[config.mk]
export PLATFORM = ihp-sg13g2
export DESIGN_NAME = seg7_scan_display
export DESIGN_NICKNAME = d
export VERILOG_FILES = /design/src/rtl/seg7_pkg.sv /design/src/rtl/seg7_scan_display_bin2bcd_seq.sv /design/src/rtl/seg7_scan_display.sv
export SDC_FILE = /design/constraint.sdc
export NUM_CORES = 1
export LEC_CHECK = 0
export BUFFER_PORTS_ARGS = -buffer_cell sg13g2_buf_4
export CAP_MARGIN = 40
export CORE_MARGIN = 25
export CORE_UTILIZATION = 40
export CTS_BUF_LIST = sg13g2_buf_8 sg13g2_buf_16
export DETAILED_ROUTE_END_ITERATION = 16
export GPL_ROUTABILITY_DRIVEN = 0
export SYNTH_ARGS = -nofsm -noshare
export SYNTH_HDL_FRONTEND = slang
export SYNTH_SLANG_ARGS = --single-unit
[constraint.sdc]
create_clock -name clk -period 2.05 [get_ports clk]
set_clock_uncertainty 0.2 [all_clocks]
set_input_delay 0.3075 -clock clk [delete_from_list [all_inputs] [get_ports clk]]
set_output_delay 0.3075 -clock clk [all_outputs]
set_load 0.005 [all_outputs]
[src/rtl/seg7_pkg.sv]
// Shared widths, segment patterns, conversion FSM encoding and helpers for the
// seg7_scan_display block.
package seg7_pkg;

  localparam int unsigned NUM_W   = 15;
  localparam int unsigned DIGIT_W = 4;
  localparam int unsigned DIGITS  = 5;
  localparam int unsigned BCD_W   = DIGITS * DIGIT_W;
  localparam int unsigned IDX_W   = 3;
  localparam int unsigned CNT_W   = 4;

  // Active-low segment patterns, bit order g..a
  localparam logic [6:0] SEG_0     = 7'b1000000;
  localparam logic [6:0] SEG_1     = 7'b1111001;
  localparam logic [6:0] SEG_2     = 7'b0100100;
  localparam logic [6:0] SEG_3     = 7'b0110000;
  localparam logic [6:0] SEG_4     = 7'b0011001;
  localparam logic [6:0] SEG_5     = 7'b0010010;
  localparam logic [6:0] SEG_6     = 7'b0000010;
  localparam logic [6:0] SEG_7     = 7'b1111000;
  localparam logic [6:0] SEG_8     = 7'b0000000;
  localparam logic [6:0] SEG_9     = 7'b0010000;
  localparam logic [6:0] SEG_BLANK = 7'b1111111;

  typedef enum logic [1:0] {
    ST_IDLE = 2'd0,
    ST_CONV = 2'd1,
    ST_LOAD = 2'd2
  } conv_state_e;

  function automatic logic [6:0] seg7_decode(input logic [DIGIT_W-1:0] d);
    case (d)
      4'd0:    return SEG_0;
      4'd1:    return SEG_1;
      4'd2:    return SEG_2;
      4'd3:    return SEG_3;
      4'd4:    return SEG_4;
      4'd5:    return SEG_5;
      4'd6:    return SEG_6;
      4'd7:    return SEG_7;
      4'd8:    return SEG_8;
      4'd9:    return SEG_9;
      default: return SEG_BLANK;
    endcase
  endfunction

  // Double-dabble correction: every nibble >= 5 gets +3 before the shift
  function automatic logic [BCD_W-1:0] bcd_add3(input logic [BCD_W-1:0] b);
    logic [BCD_W-1:0] r;
    r = b;
    for (int k = 0; k < int'(DIGITS); k++) begin
      if (b[k*DIGIT_W +: DIGIT_W] >= DIGIT_W'(5))
        r[k*DIGIT_W +: DIGIT_W] = b[k*DIGIT_W +: DIGIT_W] + DIGIT_W'(3);
    end
    return r;
  endfunction

endpackage

[src/rtl/seg7_scan_display_bin2bcd_seq.sv]
// Sequential double-dabble binary-to-BCD converter: one input bit per clock,
// busy from start until the result is presented with a one-cycle done pulse.
module bin2bcd_seq
  import seg7_pkg::*;
(
  input  logic             clk,
  input  logic             reset,
  input  logic             start,
  input  logic [NUM_W-1:0] bin,
  output logic             busy,
  output logic             done,
  output logic [BCD_W-1:0] bcd
);

  conv_state_e      state_q, state_d;
  logic [NUM_W-1:0] bin_q, bin_d;
  logic [BCD_W-1:0] bcd_q, bcd_d;
  logic [CNT_W-1:0] cnt_q, cnt_d;
  logic             busy_q, busy_d;
  logic             done_q, done_d;
  logic [BCD_W-1:0] adj_c;
  logic [BCD_W+NUM_W-1:0] shift_c;

  always_ff @(posedge clk or negedge reset) begin
    if (!reset) begin
      state_q <= ST_IDLE;
      bin_q   <= '0;
      bcd_q   <= '0;
      cnt_q   <= '0;
      busy_q  <= 1'b0;
      done_q  <= 1'b0;
    end else begin
      state_q <= state_d;
      bin_q   <= bin_d;
      bcd_q   <= bcd_d;
      cnt_q   <= cnt_d;
      busy_q  <= busy_d;
      done_q  <= done_d;
    end
  end

  always_comb begin
    state_d = state_q;
    bin_d   = bin_q;
    bcd_d   = bcd_q;
    cnt_d   = cnt_q;
    busy_d  = busy_q;
    done_d  = 1'b0;
    adj_c   = bcd_add3(bcd_q);
    shift_c = {adj_c, bin_q} << 1;
    case (state_q)
      ST_IDLE: begin
        if (start) begin
          state_d = ST_CONV;
          bin_d   = bin;
          bcd_d   = '0;
          cnt_d   = CNT_W'(NUM_W - 1);
          busy_d  = 1'b1;
        end
      end
      ST_CONV: begin
        bcd_d = shift_c[BCD_W+NUM_W-1 -: BCD_W];
        bin_d = shift_c[NUM_W-1:0];
        cnt_d = cnt_q - CNT_W'(1);
        if (cnt_q == '0) begin
          state_d = ST_LOAD;
          done_d  = 1'b1;
        end
      end
      ST_LOAD: begin
        state_d = ST_IDLE;
        busy_d  = 1'b0;
      end
      default: begin
        state_d = ST_IDLE;
        busy_d  = 1'b0;
      end
    endcase
  end

  assign busy = busy_q;
  assign done = done_q;
  assign bcd  = bcd_q;

endmodule

[src/rtl/seg7_scan_display.sv]
// Multiplexed 5-digit common-anode 7-segment driver fed by a 15-bit binary value.
// Define SEG7_LZ_BLANK_EN to enable leading-zero blanking.
module seg7_scan_display
  import seg7_pkg::*;
#(
  parameter int unsigned CLK_HZ  = 50000000,
  parameter int unsigned SCAN_HZ = 1000
) (
  input  logic             clk,
  input  logic             reset,
  input  logic [NUM_W-1:0] number,
  output logic [6:0]       seg,
  output logic             dp,
  output logic [DIGITS-1:0] an,
  output logic             busy
);

  localparam int unsigned DIV   = CLK_HZ / SCAN_HZ;
  localparam int unsigned PRE_W = (DIV > 1) ? $clog2(DIV) : 1;

  logic              valid_q, valid_d;
  logic [NUM_W-1:0]  last_q, last_d;
  logic [BCD_W-1:0]  digit_q, digit_d;
  logic [PRE_W-1:0]  pre_q, pre_d;
  logic [IDX_W-1:0]  idx_q, idx_d;
  logic [6:0]        seg_q, seg_d;
  logic [DIGITS-1:0] an_q, an_d;
  logic [DIGITS-1:0] lz_blank;
  logic              start_c;
  logic              wrap_c;
  logic [DIGIT_W-1:0] digit_c;
  logic              conv_busy;
  logic              conv_done;
  logic [BCD_W-1:0]  conv_bcd;

  bin2bcd_seq u_bin2bcd (
    .clk   (clk),
    .reset (reset),
    .start (start_c),
    .bin   (number),
    .busy  (conv_busy),
    .done  (conv_done),
    .bcd   (conv_bcd)
  );

  always_ff @(posedge clk or negedge reset) begin
    if (!reset) begin
      valid_q <= 1'b0;
      last_q  <= '0;
      digit_q <= '0;
      pre_q   <= '0;
      idx_q   <= '0;
      seg_q   <= SEG_BLANK;
      an_q    <= '1;
    end else begin
      valid_q <= valid_d;
      last_q  <= last_d;
      digit_q <= digit_d;
      pre_q   <= pre_d;
      idx_q   <= idx_d;
      seg_q   <= seg_d;
      an_q    <= an_d;
    end
  end

  // Restart whenever the converter is idle and the shown value is stale
  always_comb begin
    start_c = !conv_busy && (!valid_q || (number != last_q));
    last_d  = start_c ? number : last_q;
    valid_d = valid_q | conv_done;
    digit_d = conv_done ? conv_bcd : digit_q;

    wrap_c = (pre_q == PRE_W'(DIV - 1));
    pre_d  = wrap_c ? '0 : pre_q + PRE_W'(1);
    idx_d  = idx_q;
    if (wrap_c)
      idx_d = (idx_q == IDX_W'(DIGITS - 1)) ? '0 : idx_q + IDX_W'(1);

    digit_c = digit_q[idx_q*DIGIT_W +: DIGIT_W];
    an_d    = '1;
    seg_d   = SEG_BLANK;
    if (valid_q && !lz_blank[idx_q]) begin
      an_d  = ~(DIGITS'(1) << idx_q);
      seg_d = seg7_decode(digit_c);
    end
  end

`ifdef SEG7_LZ_BLANK_EN
  logic [DIGITS-1:0] lz_blank_q, lz_blank_d, lz_mask_c;

  // Digit k>0 is blank when it and every higher digit are zero
  always_comb begin
    lz_mask_c = '0;
    lz_mask_c[DIGITS-1] = (conv_bcd[BCD_W-1 -: DIGIT_W] == '0);
    for (int k = int'(DIGITS) - 2; k >= 1; k--)
      lz_mask_c[k] = lz_mask_c[k+1] && (conv_bcd[k*DIGIT_W +: DIGIT_W] == '0);
    lz_blank_d = conv_done ? lz_mask_c : lz_blank_q;
  end

  always_ff @(posedge clk or negedge reset) begin
    if (!reset) lz_blank_q <= '0;
    else        lz_blank_q <= lz_blank_d;
  end

  assign lz_blank = lz_blank_q;
`else
  assign lz_blank = '0;
`endif

  assign seg  = seg_q;
  assign an   = an_q;
  assign dp   = 1'b1;
  assign busy = conv_busy;

endmodule

==> results of run 1 <==
## synth_stat cells (all sizes together)
cell | instances | share of area (%)
dfrbpq | 110 | 50
o21ai | 64 | 5.4
mux2 | 60 | 10
buf | 59 | 4.5
nor2 | 48 | 3.3
nand2 | 43 | 2.9
inv | 37 | 1.9
a22oi | 35 | 3.5
nor3 | 33 | 2.8
a21oi | 26 | 2.2
xor2 | 21 | 2.8
and2 | 18 | 1.5
xnor2 | 14 | 1.9
nand2b | 13 | 1.1
nand3 | 12 | 1.0
nor2b | 12 | 1.0
nor4 | 11 | 1.2
a221oi | 6 | 0.81
a21o | 5 | 0.59
nand3b | 5 | 0.59
nand4 | 5 | 0.50
and4 | 4 | 0.54
and3 | 1 | 0.12
or2 | 1 | 0.084
tiehi | 1 | 0.067
## registers in the layout (all words and copies together), names as in the netlist
register and flops:
u_bin2bcd.busy 1, u_bin2bcd.cnt_q 4, an 5, seg 7, valid_q 1, idx_q 3, u_bin2bcd.state_q 2, u_bin2bcd.bin_q 15
digit_q 20, pre_q 16, last_q 15, u_bin2bcd.bcd 20, u_bin2bcd.done 1
## cell families after synthesis
kind of cell           synth area share (%)
AO/OA/AOI/OAI                          12.4
XOR/XNOR                               4.70
buffers and inverters                  6.32
other                                0.0671
AND/OR/NAND/NOR                        16.6
multiplexers                           10.1
flip-flops                             49.8
## power groups by stage
| stage | Sequential, mW | Clock (mW) | Combinational (mW) |
|---|---|---|---|
| 2_1_floorplan | 4.10 | 0 | 1.68 |
| 3_3_place_gp | 4.33 | 0 | 1.94 |
| 3_5_place_dp | 4.35 | 0 | 2.00 |
| 4_1_cts | 4.32 | 1.80 | 2.03 |
| 5_1_grt | 4.39 | 1.88 | 2.24 |
| 6_report | 4.32 | 1.76 | 2.03 |
## routing by layer
metal / vias up / global-route usage [%]
Metal3: 138 / 8.45
Metal2: 2154 / 14.1
Metal4: 2 / 0.00964
Metal1: 2436 / -
Metal5: - / 0
## repair_timing
action,in CTS,in global routing
setup endpoints to repair,0,0
gates resized for setup,0,0
endpoints found under the hold margin,9,0
hold buffers,9,0
## worst max path at each step
| stage | startpoint | to | slack (ps) | cells after the start |
|---|---|---|---|---|
| global placement | number[3] | u_bin2bcd.cnt_q[2]$_DFFE_PN0P_ | 270 | 8 |
| floorplan | number[2] | u_bin2bcd.bin_q[13]$_DFFE_PN0P_ | 620 | 6 |
| finish | number[0] | u_bin2bcd.cnt_q[2]$_DFFE_PN0P_ | 150 | 9 |
| detailed placement | number[5] | u_bin2bcd.cnt_q[2]$_DFFE_PN0P_ | 230 | 8 |
| global route | number[0] | last_q[1]$_DFFE_PN0P_ | 90 | 8 |
| CTS | number[9] | last_q[1]$_DFFE_PN0P_ | 180 | 8 |
## through the flow
step	cell area [µm²]	total power [mW]	hold slack [ps]	cells	util [%]
final	12200	8.11	25.3	713	45.8
after global routing	12200	8.51	10.2	713	45.8
after CTS	12200	8.16	0.647	713	45.8
after detailed placement	11300	6.35	75.8	685	42.4
after global placement	11300	6.27	73.4	685	42.4
after floorplan	10800	5.77	69.7	644	-
## layout by cell type, fill, tap and decap left out, types with 18 or more instances in the layout
| cell type | instances |
|---|---|
| inv_1 | 39 |
| a22oi_1 | 35 |
| mux2_1 | 60 |
| nor3_1 | 33 |
| o21ai_1 | 64 |
| buf_1 | 67 |
| xor2_1 | 21 |
| buf_4 | 30 |
| a21oi_1 | 26 |
| nor2_1 | 47 |
| and2_1 | 18 |
| dfrbpq_1 | 110 |
| nand2_1 | 43 |
## final cells by class
class / count / area, µm²
fill: 1528 / 14400
sequential: 110 / 5390
timing repair buffer: 109 / 1100
multi-input combinational: 437 / 4740
clock buffer: 17 / 749
inverter: 37 / 201
tie: 1 / 7.26
clock inverter: 2 / 10.9
## worst reg2reg max path: stages (launching register included)
cell	delay [ps]
dfrbpq_1	200
buf_1	180
mux2_1	200
a22oi_1	220
and4_1	280
o21ai_1	100
a221oi_1	100
==> flow_summary.json, run 1 <==
{
  "syn_to_final_growth_pct": 12.7,
  "worst_ep_required_time_ps": 2020,
  "placement.setup.worst_slack_ps": 229,
  "power_frac_comb_pct": 25.1,
  "cts.htree.levels": 4,
  "path_max_fanout": 8,
  "crit_path_arrival_time_ps": 1870,
  "root_buffer": "buf_8",
  "wire_length_of_the_first_global_routing_pass_mm": 29.6,
  "tritoncts_num_sinks": 110,
  "grt_max_degree": 17,
  "floorplan.initialDensity_pct": 40.7,
  "timing.final.ws_setup_ps": 151,
  "powerDensity_mw_per_mm2": 665,
  "port_buffers": 29,
  "drc": 0,
  "max-vdd-ir-drop_v": 0.00789,
  "ant_nets": 0,
  "netSwitchingFraction_pct": 24.9,
  "antenna_diodes": 0,
  "cell_count_of_the_worst_hold_path": 2,
  "num_rows": 43,
  "worst_hold_path_type": "input pin to flip-flop",
  "worst_slew_pin_slew_ps": 449,
  "violations": "fanout limit",
  "setup_viol": 0,
  "die_height_um": 214,
  "synthesis.nets": 661,
  "floorplan.die_area_mm2": 0.0460,
  "globalRouteOverflowTotal": 0,
  "timing.critical_path.slowest_stage_cell": "dlygate4sd3_1",
  "top_level_ports": 31,
  "fin_crit_share_pct": 92.6,
  "tritoncts_clock_tree": "built",
  "design.final.nets": 730,
  "timing.final.max_slew_violations": 0,
  "dpl.hpwl_mm": 13.9,
  "highest-signal-layer": "Metal5",
  "count_of_state_elements_after_synthesis": 110,
  "post_synth_inst_count": 644,
  "yosys_warnings": 1,
  "drive_above_1_share_pct": 7.43,
  "cts_inserted_buffers": 17,
  "timing.reg2reg.setup_slack_ps": 410,
  "post-route-min-period_ps": 1900,
  "worst_slew_margin_rel_pct": 82.1,
  "via_per_inst": 6.63,
  "seq_area_frac_synth_pct": 49.8,
  "drt-initial-drc-count": 292,
  "reg2regPathDepth": 6,
  "worst_r2r_endpoint": "seg[3]$_DFF_PN1_",
  "startpoint_type": "input pin",
  "finalHoldViolations": 0,
  "clock.fmax_mhz": 527,
  "cell_internal_pwr_mw": 6.09,
  "detailed_routing_wirelength_on_metal2_mm": 9.86,
  "tapCellCount": 0,
  "num_vias": 4730,
  "worst-setup-path-type": "input pin to flip-flop",
  "clkSlewWorstSetupHoldPaths_ps": 30,
  "cts_setup_buffers": 0,
  "result_of_the_run": "finished with violations",
  "synth.cell_area_mm2": 0.0108,
  "relative_contribution_of_the_clock_network_to_total_power_pct": 21.7,
  "grtUsageTotal_pct": 5.48,
  "setup-tns-final_ps": 0,
  "worstPathCellList": "dlygate4sd3_1 > buf_4 > xor2_1 > nor4_1 > nand4_1 > nand2_1 > buf_2 > buf_1 > a221oi_1",
  "worst_skew_pair.late_latency_ps": 310,
  "detail_route.wirelength_mm": 18.4,
  "rsz0062_at_grt": "false",
  "share_seq_of_total_power_pct": 53.2,
  "drtPass1Iterations": 4,
  "metal4RoutedLength_um": 657,
  "worst-path-buf-inv": 4,
  "worst_setup_path_end_kind": "flip-flop",
  "fanout_violations": 1,
  "worstReg2RegStart": "idx_q[0]$_DFFE_PN0P_",
  "placeableCoreArea_mm2": 0.0266,
  "yosys.cell_types.count": 30,
  "detail_route.wl_per_cell_um": 25.8,
  "number_of_global_route_vias_before_repair": 4726,
  "longest_individual_stage_delay_on_the_worst_path_ps": 360,
  "power_dissipated_by_switching_net_loads_mw": 2.02,
  "max_cap_viol_count": 0,
  "metal3WireLength_mm": 7.88,
  "worst_path_top_cell_family_by_delay": "buffers and inverters",
  "postSynthAreaPerCell_um2": 16.8,
  "grt_antenna_before_repair": 0,
  "clk_path_buf_depth": 2,
  "timing.hold.worst_endpoint": "last_q[6]$_DFFE_PN0P_",
  "dieWidth_um": 214,
  "worstHoldStart": "number[6]",
  "power_leakage_nw": 980
}
Note: power is estimated with default switching activity, not from simulation.
==> run 2, diff against run 1 <==
CORE_ASPECT_RATIO = 0.9   (was not set)
==> flow_summary.json, run 2 (synthesized netlist as in run 1, its figures left out) <==
{
  "post-route-util_pct": 46.8,
  "clk_path_buf_depth": 2,
  "wire_length_of_the_first_global_routing_pass_mm": 30.2,
  "rsz0062_at_grt": "false",
  "violations": "fanout limit",
  "worstPathCellList": "dlygate4sd3_1 > buf_4 > xor2_1 > nor4_1 > nand4_1 > nand2_1 > buf_2 > mux2_1",
  "design.final.nets": 729,
  "ff_latch_area_mm2": 0.00539,
  "whs_ps": 20.2,
  "worst_slew_pin_slew_ps": 271,
  "worst_slew_margin_rel_pct": 89.2,
  "grt_max_degree": 17,
  "setup-tns-final_ps": 0,
  "cts_inserted_buffers": 17,
  "clock.fmax_mhz": 534,
  "ant_nets": 0,
  "path_max_fanout": 8,
  "total_power_mw": 8.14,
  "globalRouteOverflowTotal": 0,
  "number_of_global_route_vias_before_repair": 4691,
  "fanout_violations": 1,
  "post-route-min-period_ps": 1870,
  "setup_viol": 0,
  "floorplan.initialDensity_pct": 41.4,
  "grt_util_metal2_pct": 13.4,
  "drtPass1Iterations": 5,
  "fillerInstances": 1502,
  "via_per_inst": 6.64,
  "root_buffer": "buf_8",
  "drive_above_1_share_pct": 7.44,
  "final_design_area_no_fill_mm2": 0.0122,
  "drt-initial-drc-count": 311,
  "globalRoute.busiestLayer": "Metal2",
  "longest_individual_stage_delay_on_the_worst_path_ps": 360,
  "result_of_the_run": "finished with violations",
  "startpoint_type": "input pin",
  "grt_util_metal4_pct": 0.00956,
  "die_height_um": 206,
  "finalHoldViolations": 0,
  "port_buffers": 29,
  "floorplan.die_area_mm2": 0.0460,
  "max-vdd-ir-drop_v": 0.0105,
  "worst_ep_required_time_ps": 2030,
  "worst_hold_path_type": "input pin to flip-flop",
  "power_leakage_nw": 949,
  "tritoncts_clock_tree": "built",
  "cts_setup_buffers": 0,
  "grt_metal3_use_pct": 9.00,
  "most_used_cells_in_the_layout_excluding_fill_and_tap_cells": "110 x dfrbpq_1, 64 x o21ai_1, 62 x buf_1",
  "timing.critical_path.slowest_stage_cell": "dlygate4sd3_1",
  "detail_route.wirelength_mm": 18.8,
  "top_level_ports": 31,
  "crit_path_arrival_time_ps": 1850,
  "num_rows": 40,
  "syn_to_final_growth_pct": 12.9,
  "powerDensity_mw_per_mm2": 666,
  "placed_inst_area_mm2": 0.0112,
  "num_vias": 4730,
  "cts.htree.levels": 4,
  "dieWidth_um": 223,
  "clkSlewWorstSetupHoldPaths_ps": 30,
  "detail_route.wl_per_cell_um": 26.3,
  "tapCellCount": 0,
  "timing.final.max_slew_violations": 0,
  "final_common_cell": "dfrbpq_1",
  "grtUsageTotal_pct": 5.48,
  "worst-path-buf-inv": 3,
  "worst_setup_path_end_kind": "flip-flop",
  "worst_skew_pair.late_latency_ps": 300,
  "grt_antenna_before_repair": 0,
  "fin_crit_share_pct": 91.4,
  "multi_input_comb_area_mm2": 0.00474,
  "worst-setup-path-type": "input pin to flip-flop",
  "antenna_diodes": 0,
  "worst_path_top_cell_family_by_delay": "buffers and inverters",
  "placeableCoreArea_mm2": 0.0261,
  "max_cap_viol_count": 0,
  "drc": 0,
  "dpl.hpwl_mm": 14.1,
  "tritoncts_num_sinks": 110
}
[run 2: changes by cell type in the layout (fill, tap and decap cells not counted), sizes merged]
cell / previous run / this run
buf: 117 / 112
dlygate4sd3: 9 / 13
[run 2: repair_timing]
item,CTS,global route
resized for setup,0,0
endpoints found under the hold margin,14,0
hold buffers,13,0
[run 2: where the power goes]
| part | switching [mW] | total (mW) | internal (mW) |
|---|---|---|---|
| combinational | 1.02 | 2.02 | 1.01 |
| sequential | 0.428 | 4.33 | 3.90 |
| clock | 0.612 | 1.78 | 1.17 |
| total | 2.06 | 8.14 | 6.08 |
[run 2: worst reg2reg max path, stage delays in order (launching register included)]
cell	delay, ps
dfrbpq_1	250
buf_1	150
mux2_1	180
a22oi_1	240
and4_1	290
o21ai_1	100
a221oi_1	100
[run 2: worst paths after layout]
| kind | startpoint | endpoint | slack (ps) | depth (start not counted) |
|---|---|---|---|---|
| max reg2reg | idx_q[0]$_DFFE_PN0P_ | seg[3]$_DFF_PN1_ | 400 | 6 |
| min | number[0] | last_q[0]$_DFFE_PN0P_ | 20 | 2 |
| max | number[9] | last_q[7]$_DFFE_PN0P_ | 180 | 8 |
| min in group asynchronous | reset | u_bin2bcd.bin_q[3]$_DFFE_PN0P_ | 380 | 2 |
| min reg2reg | pre_q[3]$_DFF_PN0_ | pre_q[3]$_DFF_PN0_ | 90 | 1 |
| max in group asynchronous | reset | last_q[12]$_DFFE_PN0P_ | 690 | 4 |
[run 2: metal layers]
metal	vias to the layer above	wire length [µm]	share of wire [%]
Metal1	2433	-	-
Metal5	-	26	0.14
Metal2	2165	9440	50
Metal3	130	8550	46
Metal4	2	751	4.0
[run 2: metrics by stage]
| step | setup slack (ps) | cells |
|---|---|---|
| 2_1_floorplan | 618 | 644 |
| 3_3_place_gp | 289 | 680 |
| 3_5_place_dp | 254 | 680 |
| 4_1_cts | 201 | 712 |
| 5_1_grt | 120 | 712 |
| 6_report | 176 | 712 |
[run 2: final cells by class]
cell class	instances	area share, %
inverters	37	1.65
clock inverters	2	0.0891
clock buffers	17	6.13
repair buffers	108	9.16
multi-input cells	437	38.8
flip-flops and latches	110	44.1
tie cells	1	0.0594
==> run 3, diff against run 2 <==
PLACE_DENSITY_LB_ADDON = 0.12   (was not set)
==> flow_summary.json, run 3 (synthesized netlist as in run 1, its figures left out) <==
{
  "result_of_the_run": "finished with violations",
  "violations": "fanout limit",
  "floorplan.die_area_mm2": 0.0460,
  "final_design_area_no_fill_mm2": 0.0122,
  "detail_route.wirelength_mm": 19.2,
  "fin_crit_share_pct": 95.6,
  "design.final.nets": 728,
  "worst_hold_path_type": "input pin to flip-flop",
  "max-vdd-ir-drop_v": 0.00848,
  "die_height_um": 206,
  "setup-tns-final_ps": 0,
  "timing.reg2reg.setup_slack_ps": 340,
  "drive_above_1_share_pct": 7.74,
  "detail_route.wl_per_cell_um": 27.0,
  "timing.final.max_slew_violations": 0,
  "drc": 0,
  "antenna_diodes": 0,
  "clk_path_buf_depth": 2,
  "path_max_fanout": 8,
  "final_common_cell": "dfrbpq_1",
  "worstSetupStartpoint": "number[9]",
  "rsz0062_at_grt": "false",
  "path_depth": 8,
  "globalRouteOverflowTotal": 0,
  "fillerInstances": 1507,
  "dpl.hpwl_mm": 14.7,
  "floorplan.initialDensity_pct": 41.4,
  "dieWidth_um": 223,
  "number_of_global_route_vias_before_repair": 4846,
  "worst_ep_required_time_ps": 2040,
  "setup_viol": 0,
  "drtPass1Iterations": 4,
  "total_power_mw": 8.15,
  "num_rows": 40,
  "powerDensity_mw_per_mm2": 667,
  "worst_slew_pin_slew_ps": 511,
  "grt_max_degree": 17,
  "placeableCoreArea_mm2": 0.0261,
  "grt_antenna_before_repair": 0,
  "grtUsageTotal_pct": 5.72,
  "cts_inserted_buffers": 17,
  "worst_setup_path_end_kind": "flip-flop",
  "longest_individual_stage_delay_on_the_worst_path_ps": 370,
  "max_cap_viol_count": 0,
  "timing.critical_path.slowest_stage_cell": "dlygate4sd3_1",
  "crit_path_end": "last_q[13]$_DFFE_PN0P_",
  "startpoint_type": "input pin",
  "worst-setup-path-type": "input pin to flip-flop",
  "cell_count_of_the_worst_hold_path": 2,
  "whs_ps": 23.6,
  "finalHoldViolations": 0,
  "worst_skew_pair.late_latency_ps": 310,
  "cts.htree.levels": 4,
  "tritoncts_num_sinks": 110,
  "root_buffer": "buf_8",
  "worst_r2r_endpoint": "last_q[13]$_DFFE_PN0P_",
  "clock.fmax_mhz": 510,
  "tapCellCount": 0,
  "clkSlewWorstSetupHoldPaths_ps": 30,
  "ff_latch_area_mm2": 0.00539,
  "most_used_cells_in_the_layout_excluding_fill_and_tap_cells": "110 x dfrbpq_1, 64 x o21ai_1, 62 x buf_1",
  "fanout_violations": 1,
  "num_vias": 4614,
  "syn_to_final_growth_pct": 12.9,
  "worst_slew_margin_rel_pct": 79.6,
  "power_leakage_nw": 946,
  "crit_path_arrival_time_ps": 1950,
  "worstPathCellList": "dlygate4sd3_1 > buf_4 > xor2_1 > nor4_1 > nand4_1 > nand2_1 > buf_2 > mux2_1",
  "cts_setup_buffers": 0,
  "post-route-min-period_ps": 1960,
  "via_per_inst": 6.49,
  "worstReg2RegStart": "last_q[9]$_DFFE_PN0P_",
  "placed_inst_area_mm2": 0.0113,
  "multi_input_comb_area_mm2": 0.00474,
  "port_buffers": 29,
  "cts_resized": 0,
  "post_cts_hold_buffer_count": 10,
  "ant_nets": 0,
  "tritoncts_clock_tree": "built",
  "worst-path-buf-inv": 3,
  "wire_length_of_the_first_global_routing_pass_mm": 31.0,
  "top_level_ports": 31,
  "reg2regPathDepth": 6,
  "drt-initial-drc-count": 260,
  "worst_path_top_cell_family_by_delay": "buffers and inverters"
}
[run 3: cell types whose count changed in the layout (fill, tap and decap cells not counted), sizes merged]
cell         previous run  this run
buf                   112       114
dlygate4sd3            13        10
[run 3: layer usage]
| metal | wire, µm | GRT usage [%] |
|---|---|---|
| Metal3 | 9440 | 10.1 |
| Metal4 | 348 | 0 |
| Metal5 | 0 | 0 |
| Metal2 | 9440 | 13.1 |
[run 3: layout make-up]
| type | instances | area share [%] |
|---|---|---|
| clock buffers | 17 | 6.13 |
| clock inverters | 2 | 0.0891 |
| inverters | 37 | 1.65 |
| multi-input cells | 437 | 38.8 |
| flip-flops and latches | 110 | 44.1 |
| tie cells | 1 | 0.0594 |
| repair buffers | 107 | 9.15 |
[run 3: worst min-delay path by stage]
stage / startpoint / endpoint / slack (ps)
floorplan: pre_q[12]$_DFF_PN0_ / pre_q[12]$_DFF_PN0_ / 70
global placement: pre_q[2]$_DFF_PN0_ / pre_q[2]$_DFF_PN0_ / 80
detailed placement: pre_q[7]$_DFF_PN0_ / pre_q[7]$_DFF_PN0_ / 90
CTS: number[5] / last_q[5]$_DFFE_PN0P_ / 6
global route: number[5] / last_q[5]$_DFFE_PN0P_ / 20
finish: number[5] / last_q[5]$_DFFE_PN0P_ / 20
[run 3: power by group]
group          total (mW)  switching (mW)  internal (mW)
combinational        2.05            1.03           1.02
sequential           4.33           0.431           3.90
clock                1.77           0.594           1.17
total                8.15            2.05           6.09
[run 3: metrics by stage]
stage               instances  setup slack, ps  utilization [%]
finish                    711             89.6             46.8
global route              711             14.5             46.8
CTS                       711              110             46.8
detailed placement        682              161             43.2
global placement          682              190             43.2
floorplan                 644              618                -
